## config.mk

```make
export PLATFORM = asap7
export DESIGN_NAME = arb_mux
export DESIGN_NICKNAME = d
export VERILOG_FILES = /design/src/rtl/arb_mux.sv
export SDC_FILE = /design/constraint.sdc
export NUM_CORES = 1
export LEC_CHECK = 0
export ABC_AREA = 1
export BUFFER_PORTS_ARGS = -buffer_cell BUFx4_ASAP7_75t_R
export CAP_MARGIN = 0
export CORE_ASPECT_RATIO = 0.5
export CORE_MARGIN = 1
export CORE_UTILIZATION = 40
export CORNER = WC
export CTS_CLUSTER_DIAMETER = 30
export DETAILED_ROUTE_END_ITERATION = 12
export PLACE_DENSITY = 0.67
export SYNTH_ARGS = -nofsm -noshare
export SYNTH_HDL_FRONTEND = slang
export SYNTH_SLANG_ARGS = --single-unit
```

## constraint.sdc

```tcl
# times in ps, capacitances in fF
create_clock -name clk -period 1890 [get_ports clk]
set_clock_uncertainty 10 [all_clocks]
set_input_delay 472.5 -clock clk [delete_from_list [all_inputs] [get_ports clk]]
set_output_delay 472.5 -clock clk [all_outputs]
set_load 5 [all_outputs]
```

## src/rtl/arb_mux.sv

```systemverilog
// N-channel valid/ready multiplexer with a one-slot registered output stage.
// Grant comes from an explicit select (mode=0) or a round-robin search (mode=1).
module arb_mux #(
  parameter int WIDTH = 32,
  parameter int N     = 4,
  parameter int SELW  = 2
) (
  input  logic               clk,
  input  logic               rst_n,
  input  logic               mode,
  input  logic [SELW-1:0]    sel,
  input  logic [N-1:0]       in_valid,
  input  logic [N*WIDTH-1:0] in_data,
  output logic [N-1:0]       in_ready,
  output logic               out_valid,
  output logic [WIDTH-1:0]   out_data,
  output logic [SELW-1:0]    out_chan,
  input  logic               out_ready
);

  logic [SELW-1:0]  rr_ptr;
  logic             grant_hit;
  logic [SELW-1:0]  grant_idx;
  logic [WIDTH-1:0] grant_data;
  logic             slot_free;
  logic             take;

  // (base + k) mod N for base < N and k < N, without a divider.
  function automatic logic [SELW-1:0] wrap_idx(input logic [SELW-1:0] base, input int k);
    int s;
    s = int'(base) + k;
    if (s >= N) s = s - N;
    return SELW'(s);
  endfunction

  // NOTE: every variable written in always_comb gets a default first, so no
  // path leaves it unassigned and no latch is inferred.
  always_comb begin
    grant_hit = 1'b0;
    grant_idx = '0;
    if (!mode) begin
      if (int'(sel) < N && in_valid[sel]) begin
        grant_hit = 1'b1;
        grant_idx = sel;
      end
    end else begin
      for (int k = 0; k < N; k++) begin
        if (!grant_hit && in_valid[wrap_idx(rr_ptr, k)]) begin
          grant_hit = 1'b1;
          grant_idx = wrap_idx(rr_ptr, k);
        end
      end
    end
  end

  always_comb begin
    grant_data = '0;
    for (int i = 0; i < N; i++) begin
      if (grant_idx == SELW'(i)) grant_data = in_data[i*WIDTH +: WIDTH];
    end
  end

  // Drain and refill can happen in the same cycle; reset blocks any accept.
  assign slot_free = !out_valid || out_ready;
  assign take      = grant_hit && slot_free && rst_n;

  always_comb begin
    in_ready = '0;
    if (take) in_ready[grant_idx] = 1'b1;
  end

  // NOTE: sequential state uses non-blocking assignments so every register
  // samples the pre-edge values, independent of statement order.
  always_ff @(posedge clk) begin
    if (!rst_n) begin
      out_valid <= 1'b0;
      out_data  <= '0;
      out_chan  <= '0;
      rr_ptr    <= '0;
    end else if (take) begin
      out_valid <= 1'b1;
      out_data  <= grant_data;
      out_chan  <= grant_idx;
      if (mode) rr_ptr <= wrap_idx(grant_idx, 1);
    end else if (out_ready) begin
      out_valid <= 1'b0;
    end
  end

endmodule
```

==> metrics.md, run 1 <==
| Metric | Value |
|---|---|
| Slew Viols, Final | 0 |
| Post-Synthesis Cells | 519 |
| Hold buffers post-CTS | 0 |
| Ant diodes | 0 |
| Core Region | 154 sq um |
| Static Leak | 0.873 uW |
| Worst path required time | roughly 1400 ps |
| Syn_nets | 657 |
| Setup crit start kind | input port |
| Post-CTS Resized | 0 |
| Vias per cell | between 6 and 7 |
| Min cycle time layout | 1570 ps |
| R2R setup slack | 1024 ps |
| Die H | 11.0 microns |
| Total CTS buffers | 5 |
| M3 WL | 690 microns |
| Status | finished, final reports clean |
| Total track usage | 0.0834 |
| Share of cells above drive strength 1 | 0.314 |
| Fillers | 863 |
| Congestion Overflow GR | 0 |
| First-pass GRT wire length | 2.36 mm |
| Post-synthesis cell area | 64.2 sq um |
| Hold Violations, Final | 0 |
| CP cell instances | BUFx4, INVx1, AOI211x1, OAI21x1, AO21x2, INVx3, NAND2x1, NOR2x1, BUFx4 |
| Post-synthesis cell type count | 25 |
| Die Area | between 200 and 250 sq um |
| Final setup fails | 0 |
| RSZ-0062 raised after global routing | no |
| M2 Wirelength | 527 microns |
| Max Root-Sink Buffers | 2 |
| Critical path class | in2out |
| DPL Wire Length | between 1 and 1.5 mm |
| Crit Path Max Fanout | 37 |
| Yosys warns | 1 |
| Hold Crit Class | reg2reg |
| Maxcap violations | 0 |
| Top Ports | roughly 180 |
| H-Tree Depth | 2 |
| Measured slew at the worst slew-check pin | 241 ps |
| Mapped Avg Cell Area | roughly 0.12 sq um |
| Routed wire length | 1.46 mm |
| Worst path max stage delay | 149 ps |
| Width of the die | 19.9 microns |
| Max_slew headroom | 0.247 |
| Arrival time at the worst endpoint | about 1100 ps |
| Vias in the first global route | 4995 |
| Skew-Pair Late Insertion Delay | 80 ps |
| Final GP Congestion | 0.531 |
| Initial DRC Count | between 70 and 80 |
| Setup TNS | 0 ps |
| # nets final | 807 |
| Final period util | 0.831 |
| Most frequent CP cell | BUFx4 |
| Reg clk slew, reported paths | 31 ps |
| Buffer count from post-CTS setup fixing | 0 |
| Largest net degree at the start of global routing | 45 |
| M4 Routed Length | around 110 microns |
| DR pass1 iterations | 3 |
| Clock sinks | 37 |
| Number of synthesized register bits | 37 |
| Post-route DRC | 0 |
| FP Rows | 32 |
| Clock root buffer | BUFx4 |
| TritonCTS clock tree | done |
| Layout area overhead | 24.8% |
| Initial Util | 0.416 |
| Sequential area share after synthesis | 0.168 |
| Routed len/inst | approximately 2 microns |
| CP max stage cell | INVx3 |
| Via count | 4905 |
| Final hold slack | around 88 ps |
| I/O Buffers | 176 |
| Max Freq | 0.637 GHz |
| Critical Path Sink Type | output port |
| ANT nets after route | 0 |
| Peak VDD IR | 347 uV |
| Power density cells | 1040 nW/um^2 |
-- state kept, by name (all words and copies together), names as in the netlist --
register and flops:
out_data 32, out_chan 2, rr_ptr 2, out_valid 1
-- layout make-up --
class,count,area [sq um],share of cell area
Sequential cell,37,10.8,0.135
Multi-Input combinational cell,388,45.6,0.569
Clock buffer,7,0.700,0.00873
Tap cell,64,1.87,0.0233
Inverter,52,2.36,0.0295
Timing Repair Buffer,185,18.8,0.234
-- cells in the final DEF, fill, tap and decap left out --
cell and count:
BUFx4f 1, INVx4 1, NOR2x1 59, AND3x1 2, AO21x2 1, OAI21x1 14
DFFHQNx1 37, XNOR2x2 1, INVx1 49, NOR2x2 2, AO21x1 34, BUFx5 3
AOI21x1 43, NAND3x1 129, INVx3 1, BUFx4 181, NAND2x1 90, AND2x2 2
OA21x2 5, AND4x1 1, BUFx2 4, BUFx3 3, AOI211x1 1, XOR2x2 1
NAND2x2 3, INVx2 1
-- synth_stat cells --
master    number  area [sq um]
OAI21x1       14          1.63
NOR2x1        59          5.16
BUFx12f        8          2.10
BUFx10         1         0.204
INVx4          1        0.0875
XOR2x2         1         0.160
INVx1         50          2.19
AOI21x1       43          5.02
XNOR2x2        1         0.160
NAND2x1       90          7.87
NAND3x1      129          20.7
AND3x1         2         0.175
AND4x1         1         0.102
NAND2x2        3         0.437
NOR2x2         2         0.292
BUFx4f         2         0.233
BUFx2         17          1.24
INVx2          1        0.0583
AND2x2         2         0.175
AO21x1        35          3.06
OA21x2         5         0.510
AOI211x1       1         0.175
BUFx3          6         0.525
BUFx6f         8          1.17
DFFHQNx1      37          10.8
-- critical path: cells and delay by family --
family | cells | cell delay [ps]
AOI/OAI and AO/OA | 3 | 208
buffers and inverters | 4 | 291
and+or+nand+nor | 2 | 100
-- through the flow --
step | utilization | cells | instance area, sq um | total power, uW | worst slack (ps)
6_report | 0.519 | 733 | 80.1 | 83.3 | 320
4_1_cts | 0.519 | 733 | 80.1 | 83.9 | 316
3_5_place_dp | 0.514 | 726 | 79.4 | 73.6 | 317
3_3_place_gp | 0.514 | 726 | 79.4 | 73.4 | 329
2_1_floorplan | - | 519 | 64.2 | 64.2 | 577
5_1_grt | 0.519 | 733 | 80.1 | 86.6 | 282
-- cell families (layout without fill, tap and decap cells) --
group                     Yosys count  after routing  synth area share
DFF                                37             37             0.168
buffers and inverters              94            244             0.121
xor gates and xnor gates            2              2           0.00500
AOI/OAI and AO/OA                  98             98             0.162
and+or+nand+nor                   288            288             0.544
-- path summary, 6_finish.rpt --
path             endpoint         start  depth (start not counted)
max           in_ready[3]   in_valid[1]                          9
min          out_data[30]  out_data[30]                          2
max reg2reg   out_data[2]     rr_ptr[0]                         15
min reg2reg  out_data[30]  out_data[30]                          2
-- power by group --
| group | total (uW) | switching [uW] | internal, uW |
|---|---|---|---|
| sequential | 22.0 | 1.00 | 20.9 |
| combinational | 50.6 | 30.3 | 19.6 |
| clock | 10.7 | 5.77 | 4.89 |
-- metal layers --
metal	track usage	vias up	share of wire
M5	0.0468	0	0.096
M4	0.0243	139	0.072
M7	0	-	0
M2	0.172	2524	0.36
M6	0	0	0
M3	0.165	249	0.47
M1	-	1993	-
No activity file was read; power rests on OpenSTA's default activity.
==> inputs of run 2 (changes only) <==
- ABC_AREA: 1 -> 0
- PLACE_DENSITY: 0.67 -> 0.73
- clock period: 1890 -> 1605 ps (I/O delays scaled with it)
==> run 2 against run 1 <==
Worst hold slack got worse by 8.0 ps; core utilization up 6.8 points; count of clock-buffer cells in the layout grew 1; critical path depth is the same; critical path type unchanged; critical endpoint is now in_ready[1].
==> metrics.md, run 2 <==
| Metric | Value |
|---|---|
| Maxcap violations | 0 (unchanged) |
| Static Leak | 0.813 uW (-6.8%) |
| Synth top area share | 0.265 (-0.0574) |
| First-pass GRT wire length | 1.76 mm (-25%) |
| Asr flop ratio synth | 0 (unchanged) |
| Critical path class | in2out |
| Post-synthesis cell area | 40.8 sq um (-37%) |
| Worst r2r dst | out_data[26] |
| Worst r2r src | rr_ptr[0] |
| Power density cells | 1400 nW/um^2 (+35%) |
| Share of cells above drive strength 1 | 0.530 (+0.216) |
| Top Ports | 177 (unchanged) |
| # nets final | 654 (-19%) |
| Vias in the first global route | 3838 (-23%) |
| Ant diodes | 0 (unchanged) |
| Commonest cells after routing, fill and taps aside | 181 x BUFx4, 72 x AO21x1, 63 x AND2x2 |
| Max_slew headroom | 0.301 (+0.0534) |
| Total power | 82.1 uW (-1.3%) |
| Via count | 3865 (-21%) |
| Post-Synthesis Cells | 359 (-31%) |
| Critical Path Sink Type | output port |
| Vias per cell | 6.79 (+1.5%) |
| Width of the die | 16.3 microns (-18%) |
| Worst slack, placed | 234 ps (-82.1 ps) |
| Congestion Overflow GR | 0 (unchanged) |
| Final GP Congestion | 0.549 (+3.3%) |
| Biggest regs | out_data: 32 flops, out_chan: 2 flops, rr_ptr: 2 flops |
| Min cycle time layout | 1369 ps |
| CP cell instances | BUFx4, AND2x2, AO21x1, OR3x1, AND3x2, NAND2x2, NOR2x2, AND2x2, BUFx4 |
| Post-route DRC | 0 (unchanged) |
| I/O Buffers | 176 (unchanged) |
| R2R setup slack | 938 ps (-85 ps) |
| Buffer count from post-CTS setup fixing | 0 (unchanged) |
| Setup crit start kind | input port |
| Measured slew at the worst slew-check pin | 224 ps (-17.1 ps) |
| Clock sinks | 37 (unchanged) |
| Largest net degree at the start of global routing | 64 (+42%) |
| Fillers | 581 (-33%) |
| Layout area overhead | 43.5% |
| Slew Viols, Final | 0 (unchanged) |
| Status | finished, final reports clean |
| Total CTS buffers | 5 (unchanged) |
| Setup TNS | 0 ps (unchanged) |
| Initial Util | 0.409 (-0.00704) |
| Final setup fails | 0 (unchanged) |
| Synth cell count leaders | 72 x AO21x1, 63 x AND2x2, 43 x INVx1, 40 x AND3x1, 37 x DFFHQNx1 |
| RSZ-0062 raised after global routing | no |
| Crit Path Max Fanout | 37 (unchanged) |
| Leading cell type in the layout, fill and taps excluded | BUFx4 |
| Max Freq | 0.731 GHz |
| Area after DPL | 57.5 sq um (-28%) |
| DPL Wire Length | 876 microns (-25%) |
| Final period util | 0.853 |
| Final instance area | 58.5 sq um (-27%) |
| Core Region | 99.7 sq um (-35%) |
| Worst path max stage delay | 129 ps (-20 ps) |
| Clock root buffer | BUFx4 |
| CP max stage cell | NOR2x2 |
| DR pass1 iterations | 4 (+1) |
| Post-CTS Resized | 0 (unchanged) |
| FP Rows | 26 (-19%) |
| Buf/Inv on CP | 2 (-2) |
| ANT nets after route | 0 (unchanged) |
| Hold Violations, Final | 0 (unchanged) |
| TritonCTS clock tree | done |
| M4 Routed Length | 123 microns (+16%) |
| Initial DRC Count | 163 (+120%) |
| H-Tree Depth | 2 (unchanged) |
| Ys flop type | DFFHQNx1 |
| Syn_nets | 497 (-24%) |
| Max Root-Sink Buffers | 2 (unchanged) |
| Hold Crit Class | reg2reg |
| M2 Wirelength | 364 microns (-31%) |
| Area contributors post-synth | DFFHQNx1 26%, AO21x1 15%, AND2x2 14% |
| Reg with most FFs | out_data |
| Yosys warns | 1 (unchanged) |
| Hold buffers post-CTS | 0 (unchanged) |
| Largest register FFs | 32 (unchanged) |
| Most frequent cell after synthesis | AO21x1 |
| Worst path required time | 1194 ps (-214 ps) |
| Synth area leader | DFFHQNx1 |
| Skew-Pair Late Insertion Delay | 81 ps (about the same) |
| Min-Delay Path Depth | 1 (-1) |
| Number of synthesized register bits | 37 (unchanged) |
| M3 WL | 496 microns (-28%) |
| Post-synthesis cell type count | 26 (+4.0%) |
| Fin util | 0.587 (+0.0676) |
| Routed wire length | 1.13 mm (-23%) |
| Die Area | 149 sq um (-32%) |
| Final worst setup slack | 236 ps (-83.4 ps) |
| Arrival time at the worst endpoint | 958 ps (-130 ps) |
| Reg clk slew, reported paths | 34 ps (+3 ps) |
| Routed len/inst | 1.98 microns (-1.0%) |
| Peak VDD IR | 435 uV (+25%) |
| Cell family with most CP delay | simple AND/OR/NAND/NOR gates |
| Sequential area share after synthesis | 0.265 (+0.0967) |
| Total track usage | 0.0905 (+0.00707) |
| R2R depth | 8 (-7) |
| Die H | 9.14 microns (-17%) |
| Hold_sp | out_chan[0] |
| Mapped Avg Cell Area | 0.114 sq um (-8.2%) |
| Hold Path End | out_chan[0] |
-- run 2: cell type report --
cell class	count	area [sq um]	share of cell area
Multi-Input combinational cell	249	25.1	0.429
Timing Repair Buffer	179	18.2	0.311
Sequential cell	37	10.8	0.184
Inverter	44	1.94	0.0332
Tap cell	52	1.52	0.0259
Clock buffer	8	0.948	0.0162
-- run 2: worst max-delay path by stage --
| stage | start | to | slack (ps) | cells after the start |
|---|---|---|---|---|
| 3_5_place_dp | in_valid[3] | in_ready[3] | 234 | 9 |
| 5_1_grt | in_valid[3] | in_ready[1] | 209 | 9 |
| 4_1_cts | in_valid[3] | in_ready[3] | 234 | 9 |
| 3_3_place_gp | in_valid[3] | in_ready[3] | 237 | 9 |
| 6_report | in_valid[3] | in_ready[1] | 236 | 9 |
| 2_1_floorplan | mode | in_ready[1] | 452 | 8 |
-- run 2: where the power goes --
group	internal, uW	switching, uW	leakage [uW]
combinational	21.0	17.7	0.694
clock	8.20	7.12	0.0163
sequential	26.4	0.927	0.103
-- run 2: kinds of logic after synthesis --
logic type             synth area share
XOR/XNOR                        0.00394
buffers and inverters             0.119
AND/OR/NAND/NOR                   0.301
flip-flops                        0.265
AO/OA/AOI/OAI                     0.311
-- run 2: stage by stage --
step	cells	hold slack, ps
2_1_floorplan	359	72.5
3_3_place_gp	561	76.9
3_5_place_dp	561	77.3
4_1_cts	569	79.5
5_1_grt	569	85.0
6_report	569	79.7
-- run 2: routing by layer --
metal,track usage,vias up,part of all wire
M2,0.175,1843,0.32
M4,0.0315,145,0.11
M1,-,1558,-
M6,0,0,0
M7,0,-,0
M5,0.0690,0,0.13
M3,0.170,319,0.44
==> inputs of run 3 (changes only) <==
- CORE_MARGIN: 1 -> 1.5
- clock period: 1605 -> 1680 ps (I/O delays scaled with it)
==> run 3 against run 2 <==
Global-route usage fell by 0.85 points; via count rose by 0.18%; total power fell by 4.4%; count of clock-buffer cells in the layout did not move; design area barely moved; first-iteration DRC count fell by 10%; wire length rose by 7.4%; register-to-register slack improved by 81 ps; worst hold slack got worse by 3.0 ps; flip-flop and latch count did not move; clock power fell by 4%; largest cell class unchanged; largest power group unchanged.
==> metrics.md, run 3 (synthesis results as in run 2) <==
| Metric | Value |
|---|---|
| Status | finished, final reports clean |
| Reg clk slew, reported paths | 33 ps (-2 ps) |
| Int Power | 53.1 uW (-4.5%) |
| Congestion Overflow GR | 0 (unchanged) |
| H-Tree Depth | 2 (unchanged) |
| Die Area | 175 sq um (+18%) |
| Comb power frac | 0.479 (about the same) |
| Clock sinks | 37 (unchanged) |
| Final setup fails | 0 (unchanged) |
| M3 WL | 522 microns (+5.2%) |
| Slew Viols, Final | 0 (unchanged) |
| Hold Path End | out_chan[0] |
| Initial Util | 0.423 (+0.0147) |
| Vias in the first global route | 3746 (-2.4%) |
| R2R depth | 8 (unchanged) |
| Hold_sp | out_chan[0] |
| FP Rows | 25 (-3.8%) |
| Worst r2r dst | out_data[16] |
| Hold Crit Class | reg2reg |
| Biggest regs | out_data: 32 flops, out_chan: 2 flops, rr_ptr: 2 flops |
| Total CTS buffers | 5 (unchanged) |
| Core Region | 96.2 sq um (-3.5%) |
| Arrival time at the worst endpoint | 984 ps (+26 ps) |
| Worst slack, placed | 266 ps (+31.9 ps) |
| Largest register FFs | 32 (unchanged) |
| TritonCTS clock tree | done |
| Max Root-Sink Buffers | 2 (unchanged) |
| Routed wire length | 1.21 mm (+7.4%) |
| Final period util | 0.842 |
| Clock root buffer | BUFx4 |
| ANT nets after route | 0 (unchanged) |
| Width of the die | 17.3 microns (+6.1%) |
| Initial DRC Count | 146 (-10%) |
| Skew-Pair Late Insertion Delay | 80 ps (about the same) |
| Peak VDD IR | 438 uV (+0.79%) |
| I/O Buffers | 176 (unchanged) |
| Layout area overhead | 43.4% (about the same) |
| Worst path required time | 1250 ps (+56 ps) |
| Commonest cells after routing, fill and taps aside | 181 x BUFx4, 72 x AO21x1, 63 x AND2x2 |
| DR pass1 iterations | 4 (unchanged) |
| Max Freq | 0.707 GHz |
| Psw | 24.6 uW (-4.3%) |
| Max_slew headroom | 0.305 (+0.00428) |
| Routed len/inst | 2.13 microns (+7.8%) |
| Share of cells above drive strength 1 | 0.530 (unchanged) |
| Buffer count from post-CTS setup fixing | 0 (unchanged) |
| Crit Path Max Fanout | 37 (unchanged) |
| Top Ports | 177 (unchanged) |
| Min cycle time layout | 1414 ps |
| Final worst setup slack | 266 ps (+30.1 ps) |
| Fraction of power consumed by sequential logic | 0.333 (about the same) |
| Post-CTS Resized | 0 (unchanged) |
| Hold Violations, Final | 0 (unchanged) |
| Ant diodes | 0 (unchanged) |
| Total track usage | 0.0820 (-0.00846) |
| Critical Path Sink Type | output port |
| M4 Routed Length | 97 microns (-21%) |
| Min-Delay Path Depth | 1 (unchanged) |
| Via count | 3872 (+0.18%) |
| Reg with most FFs | out_data |
| First-pass GRT wire length | 1.84 mm (+4.3%) |
| Final GP Congestion | 0.539 (-1.8%) |
| Setup TNS | 0 ps (unchanged) |
| DPL Wire Length | 956 microns (+9.1%) |
| Final instance area | 58.4 sq um (about the same) |
| Maxcap violations | 0 (unchanged) |
| Setup crit start kind | input port |
| Static Leak | 0.813 uW (unchanged) |
| Vias per cell | 6.83 (+0.53%) |
| RSZ-0062 raised after global routing | no |
| Sw Share | 0.314 (+0.000322) |
| Post-route DRC | 0 (unchanged) |
| Clock share of power | 0.188 (about the same) |
| Critical path class | in2out |
| Largest net degree at the start of global routing | 50 (-22%) |
| Crit. Startpoint | in_valid[3] |
| M2 Wirelength | 415 microns (+14%) |
| # nets final | 654 (unchanged) |
| R2R setup slack | 1019 ps (+81 ps) |
| Power density cells | 1340 nW/um^2 (-4.3%) |
| Area after DPL | 57.5 sq um (-0.10%) |
| Hold buffers post-CTS | 0 (unchanged) |
| Leading cell type in the layout, fill and taps excluded | BUFx4 |
| Die H | 10.1 microns (+11%) |
| Worst r2r src | rr_ptr[0] |
| Measured slew at the worst slew-check pin | 222 ps (-1.37 ps) |
[run 3: cell counts in the layout (fill, tap and decap cells not counted)]
No cell type changed its count.
[run 3: critical path, cell delays in order]
cell     delay [ps]
BUFx4            47
AND2x2           37
AO21x1           39
OR3x1            47
AND3x2           38
NAND2x2         100
NOR2x2          130
AND2x2           66
BUFx4            49
[run 3: per-layer routing]
| metal | vias up | part of all wire | global-route usage |
|---|---|---|---|
| M1 | 1558 | - | - |
| M2 | 1913 | 0.34 | 0.151 |
| M3 | 250 | 0.43 | 0.157 |
| M4 | 149 | 0.080 | 0.0333 |
| M5 | 2 | 0.14 | 0.0640 |
| M6 | 0 | 0 | 0 |
| M7 | - | 0 | 0 |
[run 3: layout make-up]
| class | count | area, sq um |
|---|---|---|
| Fill cell | 557 | 37.8 |
| Inverter | 44 | 1.94 |
| Sequential cell | 37 | 10.8 |
| Multi-Input combinational cell | 249 | 25.1 |
| Timing Repair Buffer | 179 | 18.2 |
| Tap cell | 50 | 1.46 |
| Clock buffer | 8 | 0.948 |
[run 3: worst max-delay path by stage]
stage / endpoint / depth (start not counted)
detailed placement: in_ready[1] / 9
finish: in_ready[1] / 9
global route: in_ready[1] / 9
global placement: in_ready[1] / 9
CTS: in_ready[1] / 9
floorplan: in_ready[1] / 8
[run 3: power by group through the flow]
| stage | logic [uW] | clock network [uW] | registers, uW |
|---|---|---|---|
| floorplan | 25.4 | 0 | 26.9 |
| global placement | 37.8 | 0 | 27.0 |
| detailed placement | 37.8 | 0 | 27.0 |
| CTS | 38.0 | 15.0 | 26.2 |
| global route | 39.3 | 15.7 | 26.2 |
| finish | 37.6 | 14.7 | 26.1 |
[run 3: stage by stage]
stage / power [uW] / std cells / util / hold WS (ps)
floorplan: 52.3 / 359 / - / 72.5
global placement: 64.7 / 559 / 0.597 / 77.6
detailed placement: 64.8 / 559 / 0.597 / 78.7
CTS: 79.1 / 567 / 0.607 / 79.1
global route: 81.2 / 567 / 0.607 / 83.2
finish: 78.5 / 567 / 0.607 / 76.7
